==> src/rtl/onchip_mem_arb_pkg.sv <==
// Shared types and sizing helpers for the two-port on-chip memory arbiter.
package onchip_mem_arb_pkg;

  localparam int ADDR_W_DEF = 17;
  localparam int DATA_W_DEF = 32;

  typedef enum logic {
    PORT0 = 1'b0,
    PORT1 = 1'b1
  } port_t;

  function automatic int hold_w(input int max_hold);
    return $clog2(max_hold + 1);
  endfunction

endpackage

==> src/rtl/rr_arbiter2.sv <==
// Two-requester round-robin arbiter with bounded lock; grant is combinational,
// tie-break and hold state are registered.
module rr_arbiter2
  import onchip_mem_arb_pkg::*;
#(
  parameter int MAX_HOLD = 16
) (
  input  logic       clk,
  input  logic       reset_n,
  input  logic       en,
  input  logic [1:0] req,
  input  logic [1:0] lock,
  output logic [1:0] grant,
  output port_t      last_grant
);

  localparam int HOLD_W = hold_w(MAX_HOLD);

  logic [HOLD_W-1:0] hold_cnt;
  logic [HOLD_W-1:0] hold_cnt_nxt;
  port_t             winner;
  port_t             other_last;
  port_t             other_win;
  logic              keep;

  always_comb begin
    other_last = port_t'(~last_grant);
    keep       = lock[last_grant] && (hold_cnt < HOLD_W'(MAX_HOLD));
    winner     = last_grant;
    grant      = 2'b00;
    if (en && (req != 2'b00)) begin
      if (req == 2'b11) winner = keep ? last_grant : other_last;
      else              winner = req[1] ? PORT1 : PORT0;
      grant[winner] = 1'b1;
    end
    other_win = port_t'(~winner);
  end

  // Counter holds the length of the current run while the other port waits;
  // a switch starts a new run at 1 so MAX_HOLD bounds the run exactly.
  always_comb begin
    hold_cnt_nxt = hold_cnt;
    if (grant != 2'b00) begin
      if (!req[other_win])                     hold_cnt_nxt = '0;
      else if (winner != last_grant)           hold_cnt_nxt = HOLD_W'(1);
      else if (hold_cnt != HOLD_W'(MAX_HOLD))  hold_cnt_nxt = hold_cnt + HOLD_W'(1);
    end else if (!req[other_last]) begin
      hold_cnt_nxt = '0;
    end
  end

  always_ff @(posedge clk or negedge reset_n) begin
    if (!reset_n) begin
      last_grant <= PORT1;
      hold_cnt   <= '0;
    end else begin
      hold_cnt <= hold_cnt_nxt;
      if (grant != 2'b00) last_grant <= winner;
    end
  end

endmodule

==> src/rtl/onchip_mem_arbiter.sv <==
// Shares a 1-cycle-latency single-port memory between two Avalon-MM masters;
// accepted commands drive the memory the same cycle, read data returns at T+1.
module onchip_mem_arbiter
  import onchip_mem_arb_pkg::*;
#(
  parameter int ADDR_W   = ADDR_W_DEF,
  parameter int DATA_W   = DATA_W_DEF,
  parameter int MAX_HOLD = 16
) (
  input  logic                clk,
  input  logic                reset_n,
  input  logic [ADDR_W-1:0]   m0_address,
  input  logic [DATA_W/8-1:0] m0_byteenable,
  input  logic                m0_read,
  input  logic                m0_write,
  input  logic [DATA_W-1:0]   m0_writedata,
  input  logic                m0_lock,
  output logic                m0_waitrequest,
  output logic [DATA_W-1:0]   m0_readdata,
  output logic                m0_readdatavalid,
  input  logic [ADDR_W-1:0]   m1_address,
  input  logic [DATA_W/8-1:0] m1_byteenable,
  input  logic                m1_read,
  input  logic                m1_write,
  input  logic [DATA_W-1:0]   m1_writedata,
  input  logic                m1_lock,
  output logic                m1_waitrequest,
  output logic [DATA_W-1:0]   m1_readdata,
  output logic                m1_readdatavalid,
  output logic [ADDR_W-1:0]   mem_address,
  output logic [DATA_W/8-1:0] mem_byteenable,
  output logic [DATA_W-1:0]   mem_writedata,
  output logic                mem_chipselect,
  output logic                mem_write,
  output logic                mem_clken,
  input  logic [DATA_W-1:0]   mem_readdata,
  output logic                err_proto
);

  logic [1:0] req;
  logic [1:0] lock;
  logic [1:0] grant;
  port_t      last_grant;
  port_t      sel;
  port_t      rd_port;
  logic       rd_pending;
  logic       run;

  assign req  = {m1_read | m1_write, m0_read | m0_write};
  assign lock = {m1_lock, m0_lock};

  rr_arbiter2 #(
    .MAX_HOLD (MAX_HOLD)
  ) u_arb (
    .clk        (clk),
    .reset_n    (reset_n),
    .en         (run),
    .req        (req),
    .lock       (lock),
    .grant      (grant),
    .last_grant (last_grant)
  );

  // With no grant the bus keeps steering from the previous winner.
  always_comb begin
    sel = last_grant;
    if (grant[1])      sel = PORT1;
    else if (grant[0]) sel = PORT0;
  end

  assign mem_address    = (sel == PORT1) ? m1_address    : m0_address;
  assign mem_byteenable = (sel == PORT1) ? m1_byteenable : m0_byteenable;
  assign mem_writedata  = (sel == PORT1) ? m1_writedata  : m0_writedata;
  assign mem_chipselect = |grant;
  assign mem_write      = grant[1] ? m1_write : (grant[0] & m0_write);
  assign mem_clken      = run;

  assign m0_waitrequest   = ~grant[0];
  assign m1_waitrequest   = ~grant[1];
  assign m0_readdata      = mem_readdata;
  assign m1_readdata      = mem_readdata;
  assign m0_readdatavalid = rd_pending & (rd_port == PORT0);
  assign m1_readdatavalid = rd_pending & (rd_port == PORT1);

  always_ff @(posedge clk or negedge reset_n) begin
    if (!reset_n) begin
      run        <= 1'b0;
      rd_pending <= 1'b0;
      rd_port    <= PORT0;
      err_proto  <= 1'b0;
    end else begin
      run        <= 1'b1;
      rd_pending <= mem_chipselect & ~mem_write;
      if (mem_chipselect) rd_port <= sel;
      err_proto  <= err_proto | (m0_read & m0_write) | (m1_read & m1_write);
    end
  end

endmodule

==> config.mk <==
export PLATFORM = asap7
export DESIGN_NAME = onchip_mem_arbiter
export DESIGN_NICKNAME = d
export VERILOG_FILES = /design/src/rtl/onchip_mem_arb_pkg.sv /design/src/rtl/rr_arbiter2.sv /design/src/rtl/onchip_mem_arbiter.sv
export SDC_FILE = /design/constraint.sdc
export NUM_CORES = 1
export LEC_CHECK = 0
export BUFFER_PORTS_ARGS = -buffer_cell BUFx2_ASAP7_75t_R
export CAP_MARGIN = 10
export CORE_AREA = 1.2 1.2 10.1 10.3
export CORNER = BC
export CTS_BUF_LIST = BUFx2_ASAP7_75t_R BUFx4_ASAP7_75t_R BUFx8_ASAP7_75t_R
export DETAILED_ROUTE_END_ITERATION = 10
export DIE_AREA = 0 0 11.3 11.5
export HOLD_SLACK_MARGIN = 8.0
export PLACE_DENSITY = 0.79
export SYNTH_ARGS = -nofsm -noshare
export SYNTH_HDL_FRONTEND = slang
export SYNTH_SLANG_ARGS = --single-unit
==> constraint.sdc <==
# times in ps, capacitances in fF
create_clock -name clk -period 240 [get_ports clk]
set_input_delay 24 -clock clk [delete_from_list [all_inputs] [get_ports clk]]
set_output_delay 24 -clock clk [all_outputs]
set_load 2 [all_outputs]
==> asap7_excerpts/config.mk <==
# Some lines of asap7/config.mk
# A value set with ?= is a default, which the design's own settings replace.
export DONT_USE_CELLS          = *x1p*_ASAP7* *xp*_ASAP7*
export DONT_USE_CELLS          += SDF* ICG*
export PLACE_DENSITY ?= 0.60
export MIN_ROUTING_LAYER       ?= M2
export MIN_CLK_ROUTING_LAYER   ?= M4
export MAX_ROUTING_LAYER       ?= M7
==> asap7_excerpts/tech.lef <==
# Some lines of asap7/lef/asap7_tech_1x_201209.lef
LAYER M2
  TYPE ROUTING ;
  DIRECTION HORIZONTAL ;
  WIDTH 0.018 ;
  PITCH 0.045 0.036 ;
END M2
LAYER M3
  TYPE ROUTING ;
  DIRECTION VERTICAL ;
  PITCH 0.036 ;
  WIDTH 0.018 ;
END M3
LAYER M4
  TYPE ROUTING ;
  DIRECTION HORIZONTAL ;
  PITCH 0.048 ;
  WIDTH 0.024 ;
END M4
LAYER M5
  TYPE ROUTING ;
  DIRECTION VERTICAL ;
  PITCH 0.048 ;
  WIDTH 0.024 ;
END M5
LAYER M6
  TYPE ROUTING ;
  DIRECTION HORIZONTAL ;
  PITCH 0.064 ;
  WIDTH 0.032 ;
END M6
LAYER M7
  TYPE ROUTING ;
  DIRECTION VERTICAL ;
  PITCH 0.064 ;
  WIDTH 0.032 ;
  TYPE ROUTING ;
  DIRECTION VERTICAL ;
END M7
# Some lines of asap7/lef/asap7sc7p5t_28_R_1x_220121a.lef
SITE asap7sc7p5t
  CLASS CORE ;
  SIZE 0.054 BY 0.270 ;
END asap7sc7p5t
==> asap7_excerpts/setRC.tcl <==
# Some lines of asap7/setRC.tcl
# Resistance in kohm and capacitance in fF, per um of wire. Final timing uses extracted values instead.
set_layer_rc -layer M2 -resistance 4.62311E-02 -capacitance 1.84542E-01
set_layer_rc -layer M3 -resistance 3.63251E-02 -capacitance 1.53955E-01
set_layer_rc -layer M4 -resistance 2.03083E-02 -capacitance 1.89434E-01
set_layer_rc -layer M5 -resistance 1.93005E-02 -capacitance 1.71593E-01
set_layer_rc -layer M6 -resistance 1.18619E-02 -capacitance 1.76146E-01
set_layer_rc -layer M7 -resistance 1.25311E-02 -capacitance 1.47030E-01
set_wire_rc -signal -resistance 3.23151E-02 -capacitance 1.73323E-01
set_wire_rc -clock -resistance 5.13971E-02 -capacitance 1.44549E-01
==> asap7_excerpts/cells.lib <==
/* Excerpt of the cell library that the flow read, with its values unchanged. Cells: for some kinds
   of gate, the type with the most total area after synthesis (run 1). It also covers part of the
   worst setup path after layout (run 1). Delay tables are given for some arcs of that path. The
   other tables are samples, cut to their first index points. Units and nominal conditions, the same
   in each file, are given once. Everything else is left out. */
/* asap7/lib/NLDM/asap7sc7p5t_AO_RVT_FF_nldm_211120.lib.gz */
library (asap7sc7p5t_AO_RVT_FF_nldm_211120) {
  delay_model : table_lookup;
  capacitive_load_unit (1,ff);
  leakage_power_unit : "1pW";
  time_unit : "1ps";
  voltage_unit : "1V";
  nom_temperature : 0;
  nom_voltage : 0.77;
  operating_conditions (PVT_0P77V_0C) {
    process : 1;
    temperature : 0;
    voltage : 0.77;
  }
  cell (AO21x2_ASAP7_75t_R) {
    area : 0.10206;
    leakage_power () {
      value : 117.924;
    }
    pin (Y) {
      direction : output;
      function : "(A1 * A2) + (B)";
      max_capacitance : 92.16;
    }
    pin (A1) {
      direction : input;
      capacitance : 0.619635;
    }
    pin (A2) {
      direction : input;
      capacitance : 0.635558;
    }
    pin (B) {
      direction : input;
      capacitance : 0.635811;
    }
  }
}
/* asap7/lib/NLDM/asap7sc7p5t_INVBUF_RVT_FF_nldm_220122.lib.gz */
library (asap7sc7p5t_INVBUF_RVT_FF_nldm_211120) {
  lu_table_template (delay_template_7x7_x1) {
    variable_1 : input_net_transition;
    variable_2 : total_output_net_capacitance;
  }
  power_lut_template (power_template_7x7_x1) {
    variable_1 : input_transition_time;
    variable_2 : total_output_net_capacitance;
  }
  cell (BUFx2_ASAP7_75t_R) {
    area : 0.0729;
    leakage_power () {
      value : 86.9786;
    }
    pin (Y) {
      direction : output;
      function : "A";
      max_capacitance : 92.16;
      internal_power () {
        related_pin : "A";
        rise_power (power_template_7x7_x1) {
          index_1 ("5, 10, 20");
          index_2 ("1.44, 2.88");
          values ( \
            "0.225307, 0.235589", \
            "0.218563, 0.227516", \
            "0.212837, 0.219092" \
          );
        }
      }
    }
    pin (A) {
      direction : input;
      capacitance : 0.577042;
    }
  }
  cell (BUFx3_ASAP7_75t_R) {
    area : 0.08748;
    pin (Y) {
      direction : output;
      function : "A";
      max_capacitance : 92.16;
      timing () {
        related_pin : "A";
        timing_sense : positive_unate;
        timing_type : combinational;
        cell_fall (delay_template_7x7_x1) {
          index_1 ("5, 10, 20, 40, 80, 160, 320");
          index_2 ("1.44, 2.88, 5.76, 11.52, 23.04, 46.08, 92.16");
          values ( \
            "12.1753, 13.7857, 16.5021, 21.2998, 30.376, 48.2728, 83.9723", \
            "13.7892, 15.4008, 18.1104, 22.91, 31.9999, 49.9048, 85.5989", \
            "16.8735, 18.4813, 21.196, 26.0084, 35.091, 52.977, 88.6855", \
            "21.4569, 23.1935, 26.0286, 30.9357, 40.0614, 57.9568, 93.6266", \
            "27.9178, 29.7985, 32.795, 37.8172, 47.0131, 64.9496, 100.498", \
            "36.7644, 38.8452, 42.1467, 47.4446, 56.6964, 74.5096, 110.114", \
            "49.6091, 51.953, 55.6697, 61.3955, 71.0156, 88.8578, 124.479" \
          );
        }
      }
    }
    pin (A) {
      direction : input;
      capacitance : 0.693513;
    }
  }
}
/* asap7/lib/NLDM/asap7sc7p5t_OA_RVT_FF_nldm_211120.lib.gz */
library (asap7sc7p5t_OA_RVT_FF_nldm_211120) {
  power_lut_template (power_template_7x7_x1) {
    variable_1 : input_transition_time;
    variable_2 : total_output_net_capacitance;
  }
  cell (OA211x2_ASAP7_75t_R) {
    area : 0.11664;
    leakage_power () {
      value : 109.87;
    }
    pin (Y) {
      direction : output;
      function : "(A1 * B * C) + (A2 * B * C)";
      max_capacitance : 92.16;
      internal_power () {
        related_pin : "C";
        when : "(!A1 * A2 * B)";
        rise_power (power_template_7x7_x1) {
          index_1 ("5, 10, 20");
          index_2 ("1.44, 2.88");
          values ( \
            "0.241871, 0.248194", \
            "0.239628, 0.245737", \
            "0.236844, 0.242005" \
          );
        }
      }
    }
    pin (A1) {
      direction : input;
      capacitance : 0.541166;
    }
    pin (A2) {
      direction : input;
      capacitance : 0.570419;
    }
    pin (B) {
      direction : input;
      capacitance : 0.437017;
    }
    pin (C) {
      direction : input;
      capacitance : 0.447261;
    }
  }
}
/* asap7/lib/NLDM/asap7sc7p5t_SEQ_RVT_FF_nldm_220123.lib */
library (asap7sc7p5t_SEQ_RVT_FF_nldm_220123) {
  lu_table_template (delay_template_7x7) {
    variable_1 : input_net_transition;
    variable_2 : total_output_net_capacitance;
  }
  cell (DFFASRHQNx1_ASAP7_75t_R) {
    area : 0.37908;
    leakage_power () {
      value : 190.671;
    }
    pin (QN) {
      direction : output;
      function : "IQN";
      max_capacitance : 46.08;
      timing () {
        related_pin : "CLK";
        timing_sense : non_unate;
        timing_type : rising_edge;
        cell_fall (delay_template_7x7) {
          index_1 ("5, 10, 20, 40, 80, 160, 320");
          index_2 ("0.72, 1.44, 2.88, 5.76, 11.52, 23.04, 46.08");
          values ( \
            "36.5224, 40.4407, 46.7566, 56.3899, 71.9257, 99.6584, 153.253", \
            "38.0546, 41.9779, 48.2945, 57.9249, 73.4601, 101.169, 154.744", \
            "40.8568, 44.7739, 51.0991, 60.73, 76.2625, 103.966, 157.508", \
            "45.0069, 48.9207, 55.2367, 64.8754, 80.4174, 108.155, 161.747", \
            "50.5199, 54.4289, 60.7485, 70.3828, 85.9414, 113.695, 167.257", \
            "57.7569, 61.6462, 67.9493, 77.5765, 93.1119, 120.851, 174.49", \
            "66.8251, 70.6945, 76.9778, 86.5942, 102.135, 129.85, 183.41" \
          );
        }
      }
    }
    pin (CLK) {
      direction : input;
      capacitance : 0.503152;
    }
    pin (D) {
      direction : input;
      capacitance : 0.623429;
    }
    pin (RESETN) {
      direction : input;
      capacitance : 0.802909;
    }
    pin (SETN) {
      direction : input;
      capacitance : 1.16446;
    }
    ff (IQN,IQNN) {
      clear : "!SETN";
      clocked_on : "CLK";
      next_state : "!D";
      preset : "!RESETN";
    }
  }
}
=== The excerpt's cells in the synthesized netlist (run 1) ===
{| class="wikitable"
|+ Instances and area
! library cell !! number !! total area (µm²)
|-
| OA211x2 || 53 || 6.182
|-
| BUFx2 || 81 || 5.905
|-
| DFFASRHQNx1 || 10 || 3.791
|-
| AO21x2 || 29 || 2.960
|-
| BUFx3 || 8 || 0.700
|-
| other types (21) || 87 || 8.179
|-
| total || 268 || 27.717
|}

=== Worst setup path after layout (run 1), arc by arc ===
Loads are pin plus wire capacitance. Wire resistance can move a delay away from a plain table lookup.

* Path kind: register to output
* Clock arrival at the launching flip-flop: 28.1 ps

{| class="wikitable"
|+ Arc by arc
! library cell !! timing arc !! transitions !! input wire delay (ps) !! slew at the input (ps) !! load (fF) !! cell delay (ps)
|-
| DFFASRHQNx1 || CLK -> QN || rise -> fall || 0.0 || 12.7 || 1.61 || 43.4
|-
| BUFx3 || A -> Y || fall -> fall || 0.2 || 20.2 || 3.23 || 18.7
|-
| AND3x2 || A -> Y || fall -> fall || 0.6 || 9.6 || 3.33 || 16.1
|-
| OA21x2 || A2 -> Y || fall -> fall || 0.2 || 11.9 || 3.80 || 22.4
|-
| BUFx10 || A -> Y || fall -> fall || 0.4 || 14.7 || 30.60 || 21.8
|-
| OA211x2 || A2 -> Y || fall -> fall || 15.4 || 52.5 || 0.67 || 33.4
|-
| AO21x2 || B -> Y || fall -> fall || 0.0 || 9.2 || 0.74 || 17.9
|-
| BUFx2 || A -> Y || fall -> fall || 0.1 || 6.5 || 2.47 || 15.3
|}

* Arrival: 234.4 ps
* Required time: 216.0 ps
* Setup slack: -18.4 ps

==> results of run 1 <==
layer usage:
| metal | vias to the layer above | track usage [%] | share of wire, % |
|---|---|---|---|
| M3 | 237 | 15.6 | 42 |
| M5 | 55 | 5.47 | 13 |
| M4 | 160 | 3.46 | 14 |
| M1 | 1119 | - | - |
| M2 | 1441 | 15.9 | 31 |
| M7 | - | 0 | 0 |
| M6 | 0 | 1.04 | 1.0 |
flip-flops by register name, indices dropped and copies added, names as in the netlist:
register	cells
u_arb.hold_cnt	5
err_proto	1
mem_clken	1
rd_pending	1
rd_port	1
u_arb.last_grant	1
timing repair:
| item | 4_1_cts | 5_1_grt |
|---|---|---|
| pin swaps | 0 | 1 |
| setup endpoints to repair | 45 | 45 |
| gates cloned | 0 | 1 |
| hold buffers | 3 | 0 |
| setup buffers | 2 | 0 |
| gates resized for setup | 3 | 1 |
| hold endpoints to repair | 10 | 0 |
cell families after synthesis:
logic type | after synthesis | synth area share [%]
xor gates and xnor gates | 1 | 0.579
other | 1 | 0.158
AOI/OAI and AO/OA | 125 | 48.6
DFF | 10 | 13.7
and+or+nand+nor | 32 | 11.3
buffers and inverters | 99 | 25.8
metrics by stage:
step           total power (uW)  instances
2_1_floorplan               319        278
5_1_grt                     459        446
6_report                    441        446
4_1_cts                     442        445
3_3_place_gp                397        437
3_5_place_dp                399        437
cell usage after synthesis, types with 2 or more instances:
cell	instances	area (sq um)
AOI21x1	2	0.233
NOR2x1	10	0.875
OA211x2	53	6.18
AND2x2	5	0.437
NOR3x1	2	0.321
OR2x2	4	0.350
BUFx2	81	5.90
BUFx3	8	0.700
OA21x2	2	0.204
AO21x1	30	2.62
OAI21x1	5	0.583
DFFASRHQNx1	10	3.79
INVx1	9	0.394
AO221x1	2	0.292
OR4x1	4	0.408
OR3x1	3	0.262
AO21x2	29	2.96
power groups by stage:
stage / sequential [uW] / clock [uW] / combinational [uW]
floorplan: 58.4 / 0 / 260
global placement: 61.7 / 0 / 335
detailed placement: 61.9 / 0 / 338
CTS: 59.5 / 36.9 / 345
global route: 60.0 / 38.8 / 360
finish: 59.4 / 36.3 / 345
worst max path at each step:
| stage | startpoint | endpoint | slack (ps) | cells past startpoint |
|---|---|---|---|---|
| finish | u_arb.last_grant$_DFFE_PN1P_ | mem_writedata[16] | -18 | 7 |
| global route | u_arb.last_grant$_DFFE_PN1P_ | mem_writedata[16] | -10 | 7 |
| CTS | u_arb.last_grant$_DFFE_PN1P_ | mem_writedata[7] | -2 | 7 |
| detailed placement | u_arb.last_grant$_DFFE_PN1P_ | mem_writedata[7] | 15 | 6 |
| global placement | u_arb.last_grant$_DFFE_PN1P_ | mem_writedata[5] | 19 | 6 |
| floorplan | u_arb.last_grant$_DFFE_PN1P_ | mem_address[0] | 40 | 7 |
worst reg2reg max path, stage delays in order (launching register included):
cell and delay, ps:
DFFASRHQNx1 43, BUFx3 19, AND3x2 17, OA21x2 23
BUFx3 21, OR4x1 31, NAND3x1 13
final cells by class:
| cell class | instances | share of cell area [%] |
|---|---|---|
| multi-input cells | 158 | 44.2 |
| clock buffers | 3 | 0.578 |
| tie cells | 11 | 1.27 |
| repair buffers | 189 | 37.8 |
| well taps | 66 | 5.08 |
| inverters | 9 | 1.04 |
| flip-flops and latches | 10 | 10.0 |
==> results.md, run 1 <==
* Power per Cell Area at 11,700 nW/um^2
* Routed wl M4 at 132 um
* CTS root buf: BUFx2
* Cells after synthesis at 268
* VDD IR max at 2.26 mV
* Clock sinks at 10
* Worst Path Max Fanout at 46
* Asr flop ratio synth at 100%
* GPL Wtd Cong at 0.565
* CTS Buf Count at 3
* Reg2reg start: u_arb.last_grant$_DFFE_PN1P_
* Sw Share at 40.9%
* Total negative slack at -378 ps
* Initial drt markers at 63
* Number of remaining DRC errors at 0
* Final period utilization at 108%
* FF-to-FF End: u_arb.hold_cnt[0]$_DFFE_PN0P_
* CP Capture Type: output port
* Tmin final at 258 ps
* CP max stage delay at 43 ps
* Synth warn at 1
* Int Pwr at 261 uW
* Sequential-to-total area share from yosys stat at 13.7%
* Max cap viols at 0
* DRT Wirelength at 959 um
* Rows at 33
* TritonRoute pass-1 iters at 3
* Flops & latches, synth at 10
* Routed WL per cell at 2.15 um
* Final antenna-violating net count at 0
* FF/Latch Area at 3.79 sq um
* Crit path DAT at 234 ps
* Lkg Pwr at 0.0205 uW
* CTS tree: built
* Register share of total power at 13.5%
* Failing checks: negative setup slack
* Leading cell type in the layout, fill and taps excluded: BUFx2
* # diodes at 0
* Clk slew on worst S/H paths at 13 ps
* Clock power frac at 8.2%
* Fill cells at 460
* Top-level port count at 271
* Largest net degree at the start of global routing at 47
* Final Worst Setup Slack at -18.4 ps
* Clock skew at 1.40 ps
* Top FF cell, synth: DFFASRHQNx1
* WS Path Type: reg -> out
* Min-delay worst type: in -> async
* Syn avg cell area at 0.103 sq um
* Number of global-route vias before repair at 2,903
* Mapped Area at 27.7 sq um
* Final core utilization at 48.0%
* Place WS at 15.3 ps
* Slew @ Worst Pin at 53.6 ps
* Core area at 78.9 sq um
* First-pass GRT wire length at 1430 um
* Min Hold Slack at 11.3 ps
* Critical-path cell list: BUFx3 > AND3x2 > OA21x2 > BUFx10 > OA211x2 > AO21x2 > BUFx2
* Library cells used by synthesis at 26
* Cells on worst reg2reg path at 6
* Setup violations, final at 39
* Chip height at 11.5 um
* DP Area at 37.0 sq um
* Switching pwr at 180 uW
* CP required at 216 ps
* H-tree Lvls at 1
* Drt via density at 6.75
* Nets at 528
* Slew Limit Headroom at 83.3%
* Final Max Tran Viols at 0
* Starting density of the core at 35.1%
* GR Util All Layers at 8.33%
* Startpoint types: flop
* HPWL after DPL at 787 um
* Full die area at 130 sq um
* Die Wd at 11.3 um
* Grt ovf at 0
* Clock insertion delay at the later pin of the skew report at 28 ps
* Area occupied by multi-input gates at 16.7 sq um
* Wire length on M3 at 398 um
* Status: complete, but fails checks
* CP max stage cell: DFFASRHQNx1
* Crit-path leading delay family: compound AO/OA/AOI/OAI gates
* M2 WL at 297 um
* Clock Tree Buf Depth at 2
* R2R Setup Slk at 61 ps
* Area Overhead vs Synth at 36.6%
* Hold Vio Cnt, Final at 0
* Worst Path Buf+Inv at 3
* I/O Buffers at 174
* RSZ-0062 raised after global routing: yes
* Routed vias at 3,012
* Fmax at 3.87 GHz
* Fraction of layout cells with a size suffix above 1 at 75.8%
* Comb power frac at 78.3%
* Post-route cell area at 37.8 sq um
* Commonest cells after routing, fill and taps aside: BUFx2, OA211x2, AO21x1, AO21x2, TIEHIx1
Note: power is estimated with default switching activity, not from simulation.
==> inputs of run 2 (changes only) <==
Settings changed: SETUP_SLACK_MARGIN from default to 10.0.
==> run 2 against run 1 <==
Total power barely moved. Sequential cell count did not move. Clock skew is 0.15 ps higher. Maximum frequency about the same. First-iteration DRC count rose by 17%. Final cell count is the same. Clock power barely moved. Final area did not move. The run still ends with negative setup slack unresolved. Hold slack better by 0.087 ps. Critical path depth unchanged. Utilization did not move. Sequential power about the same.
==> results.md, run 2 (synthesis gave the netlist of run 1 again) <==
* Status: complete, but fails checks
* Failing checks: negative setup slack
* Rows at 33 (unchanged)
* HPWL after DPL at 787 um (unchanged)
* Final Max Tran Viols at 0 (unchanged)
* Drt via density at 6.78 (+0.46%)
* Reg2reg start: u_arb.last_grant$_DFFE_PN1P_
* Final Worst Setup Slack at -18.6 ps (-0.180 ps)
* Slew @ Worst Pin at 56.7 ps (+3.15 ps)
* Min-delay worst type: in -> async
* M2 usage at 15.8% (-0.085 points)
* Leading cell type in the layout, fill and taps excluded: BUFx2
* Number of global-route vias before repair at 2,907 (+0.14%)
* Area Overhead vs Synth at 36.6% (unchanged)
* Clock Tree Buf Depth at 2 (unchanged)
* Min Hold Slack at 11.4 ps (+0.0870 ps)
* Crit path DAT at 235 ps (about the same)
* Starting density of the core at 35.1% (unchanged)
* R2R Setup Slk at 61 ps (about the same)
* Top-level port count at 271 (unchanged)
* Busiest grt layer: M2
* DRT Wirelength at 962 um (+0.31%)
* Slew Limit Headroom at 82.3% (-0.98 points)
* Critical-path cell list: BUFx3 > AND3x2 > OA21x2 > BUFx10 > OA211x2 > AO21x2 > BUFx2
* CP Capture Type: output port
* Core area at 78.9 sq um (unchanged)
* Commonest cells after routing, fill and taps aside: BUFx2, OA211x2, AO21x1, AO21x2, TIEHIx1
* Final period utilization at 108% (about the same)
* Startpoint types: flop
* Lkg Pwr at 0.0205 uW (unchanged)
* Power per Cell Area at 11,700 nW/um^2 (about the same)
* VDD IR max at 2.27 mV (about the same)
* Fill cells at 460 (unchanged)
* Number of remaining DRC errors at 0 (unchanged)
* FF-to-FF End: u_arb.hold_cnt[0]$_DFFE_PN0P_
* Hold Vio Cnt, Final at 0 (unchanged)
* Worst Path Max Fanout at 46 (unchanged)
* Die Wd at 11.3 um (unchanged)
* M4 GRT Util at 3.46% (unchanged)
* GR Util All Layers at 8.32% (-0.011 points)
* Setup violations, final at 40 (+2.6%)
* Routed vias at 3,026 (+0.46%)
* Total negative slack at -413 ps (-34.6 ps)
* CTS root buf: BUFx2
* Tmin final at 259 ps (+0.180 ps)
* Fmax at 3.87 GHz (about the same)
* Full die area at 130 sq um (unchanged)
* GR Util M3 at 15.7% (+0.023 points)
* CTS tree: built
* H-tree Lvls at 1 (unchanged)
* CTS Buf Count at 3 (unchanged)
* Clock insertion delay at the later pin of the skew report at 28 ps (about the same)
* Routed WL per cell at 2.16 um (+0.31%)
* GPL Wtd Cong at 0.565 (unchanged)
* Cells on worst reg2reg path at 6 (unchanged)
* Post-route cell area at 37.8 sq um (unchanged)
* RSZ-0062 raised after global routing: yes
* Max FFs per register at 5 (unchanged)
* CP max stage cell: DFFASRHQNx1
* Fraction of layout cells with a size suffix above 1 at 75.8% (unchanged)
* Clk slew on worst S/H paths at 13 ps (about the same)
* Largest net degree at the start of global routing at 47 (unchanged)
* # diodes at 0 (unchanged)
* DP Area at 37.0 sq um (unchanged)
* TritonRoute pass-1 iters at 4 (+1)
* Largest register by flop count: u_arb.hold_cnt
* Clock skew at 1.55 ps (+0.148 ps)
* WS Path Type: reg -> out
* Grt ovf at 0 (unchanged)
* Final antenna-violating net count at 0 (unchanged)
* Max cap viols at 0 (unchanged)
* First-pass GRT wire length at 1430 um (about the same)
* Final Power at 441 uW (about the same)
* CP required at 216 ps (about the same)
* CP max stage delay at 43 ps (about the same)
* I/O Buffers at 174 (unchanged)
* Chip height at 11.5 um (unchanged)
* Clock sinks at 10 (unchanged)
* Nets at 528 (unchanged)
* Initial drt markers at 74 (+17%)
==> run 2: layer usage <==
layer | wire length (um) | up-vias
M7 | 0 | -
M6 | 10 | 0
M5 | 120 | 55
M4 | 127 | 160
M3 | 398 | 232
M2 | 305 | 1460
M1 | - | 1119
==> run 2: timing repair <==
item                                    CTS  global route
endpoints found under the hold margin    10             0
endpoints found under the setup margin   53            54
gates resized for setup                   3             1
hold buffers                              3             0
setup buffers                             2             0
pin swaps                                 0             1
cloned                                    0             1
==> run 2: worst max-delay path by stage <==
stage                                             from           endpoint  slack (ps)  depth (start not counted)
after global placement    u_arb.last_grant$_DFFE_PN1P_   mem_writedata[5]          19                          6
after CTS                 u_arb.last_grant$_DFFE_PN1P_   mem_writedata[7]          -2                          7
after floorplan           u_arb.last_grant$_DFFE_PN1P_     mem_address[0]          40                          7
final                     u_arb.last_grant$_DFFE_PN1P_  mem_writedata[16]         -19                          7
after global routing      u_arb.last_grant$_DFFE_PN1P_  mem_writedata[16]         -10                          7
after detailed placement  u_arb.last_grant$_DFFE_PN1P_   mem_writedata[7]          15                          6
==> run 2: critical path, delay by kind of cell, from the launching register on <==
kind | cells | cell delay (ps)
and+or+nand+nor | 1 | 16
DFF | 1 | 43
buffers and inverters | 3 | 56
AOI/OAI and AO/OA | 3 | 74
==> run 2: stage by stage <==
stage / utilization [%] / setup slack [ps] / cells
after CTS: 47.8 / -1.69 / 445
after floorplan: - / 40.4 / 278
after global placement: 46.9 / 18.5 / 437
final: 48.0 / -18.6 / 446
after detailed placement: 46.9 / 15.3 / 437
after global routing: 48.0 / -10.3 / 446
==> run 2: where the power goes <==
part / internal [uW] / switching (uW) / leakage (uW)
clock network: 16.8 / 19.5 / 0.000130
registers: 51.8 / 7.60 / 0.00111
logic: 192 / 153 / 0.0192
==> run 2: layout make-up <==
cell class / count / area (sq um) / area share [%]
multi-input combinational: 158 / 16.7 / 44.2
timing repair buffer: 189 / 14.3 / 37.8
sequential: 10 / 3.79 / 10.0
tap: 66 / 1.92 / 5.08
tie: 11 / 0.481 / 1.27
inverter: 9 / 0.394 / 1.04
clock buffer: 3 / 0.219 / 0.578
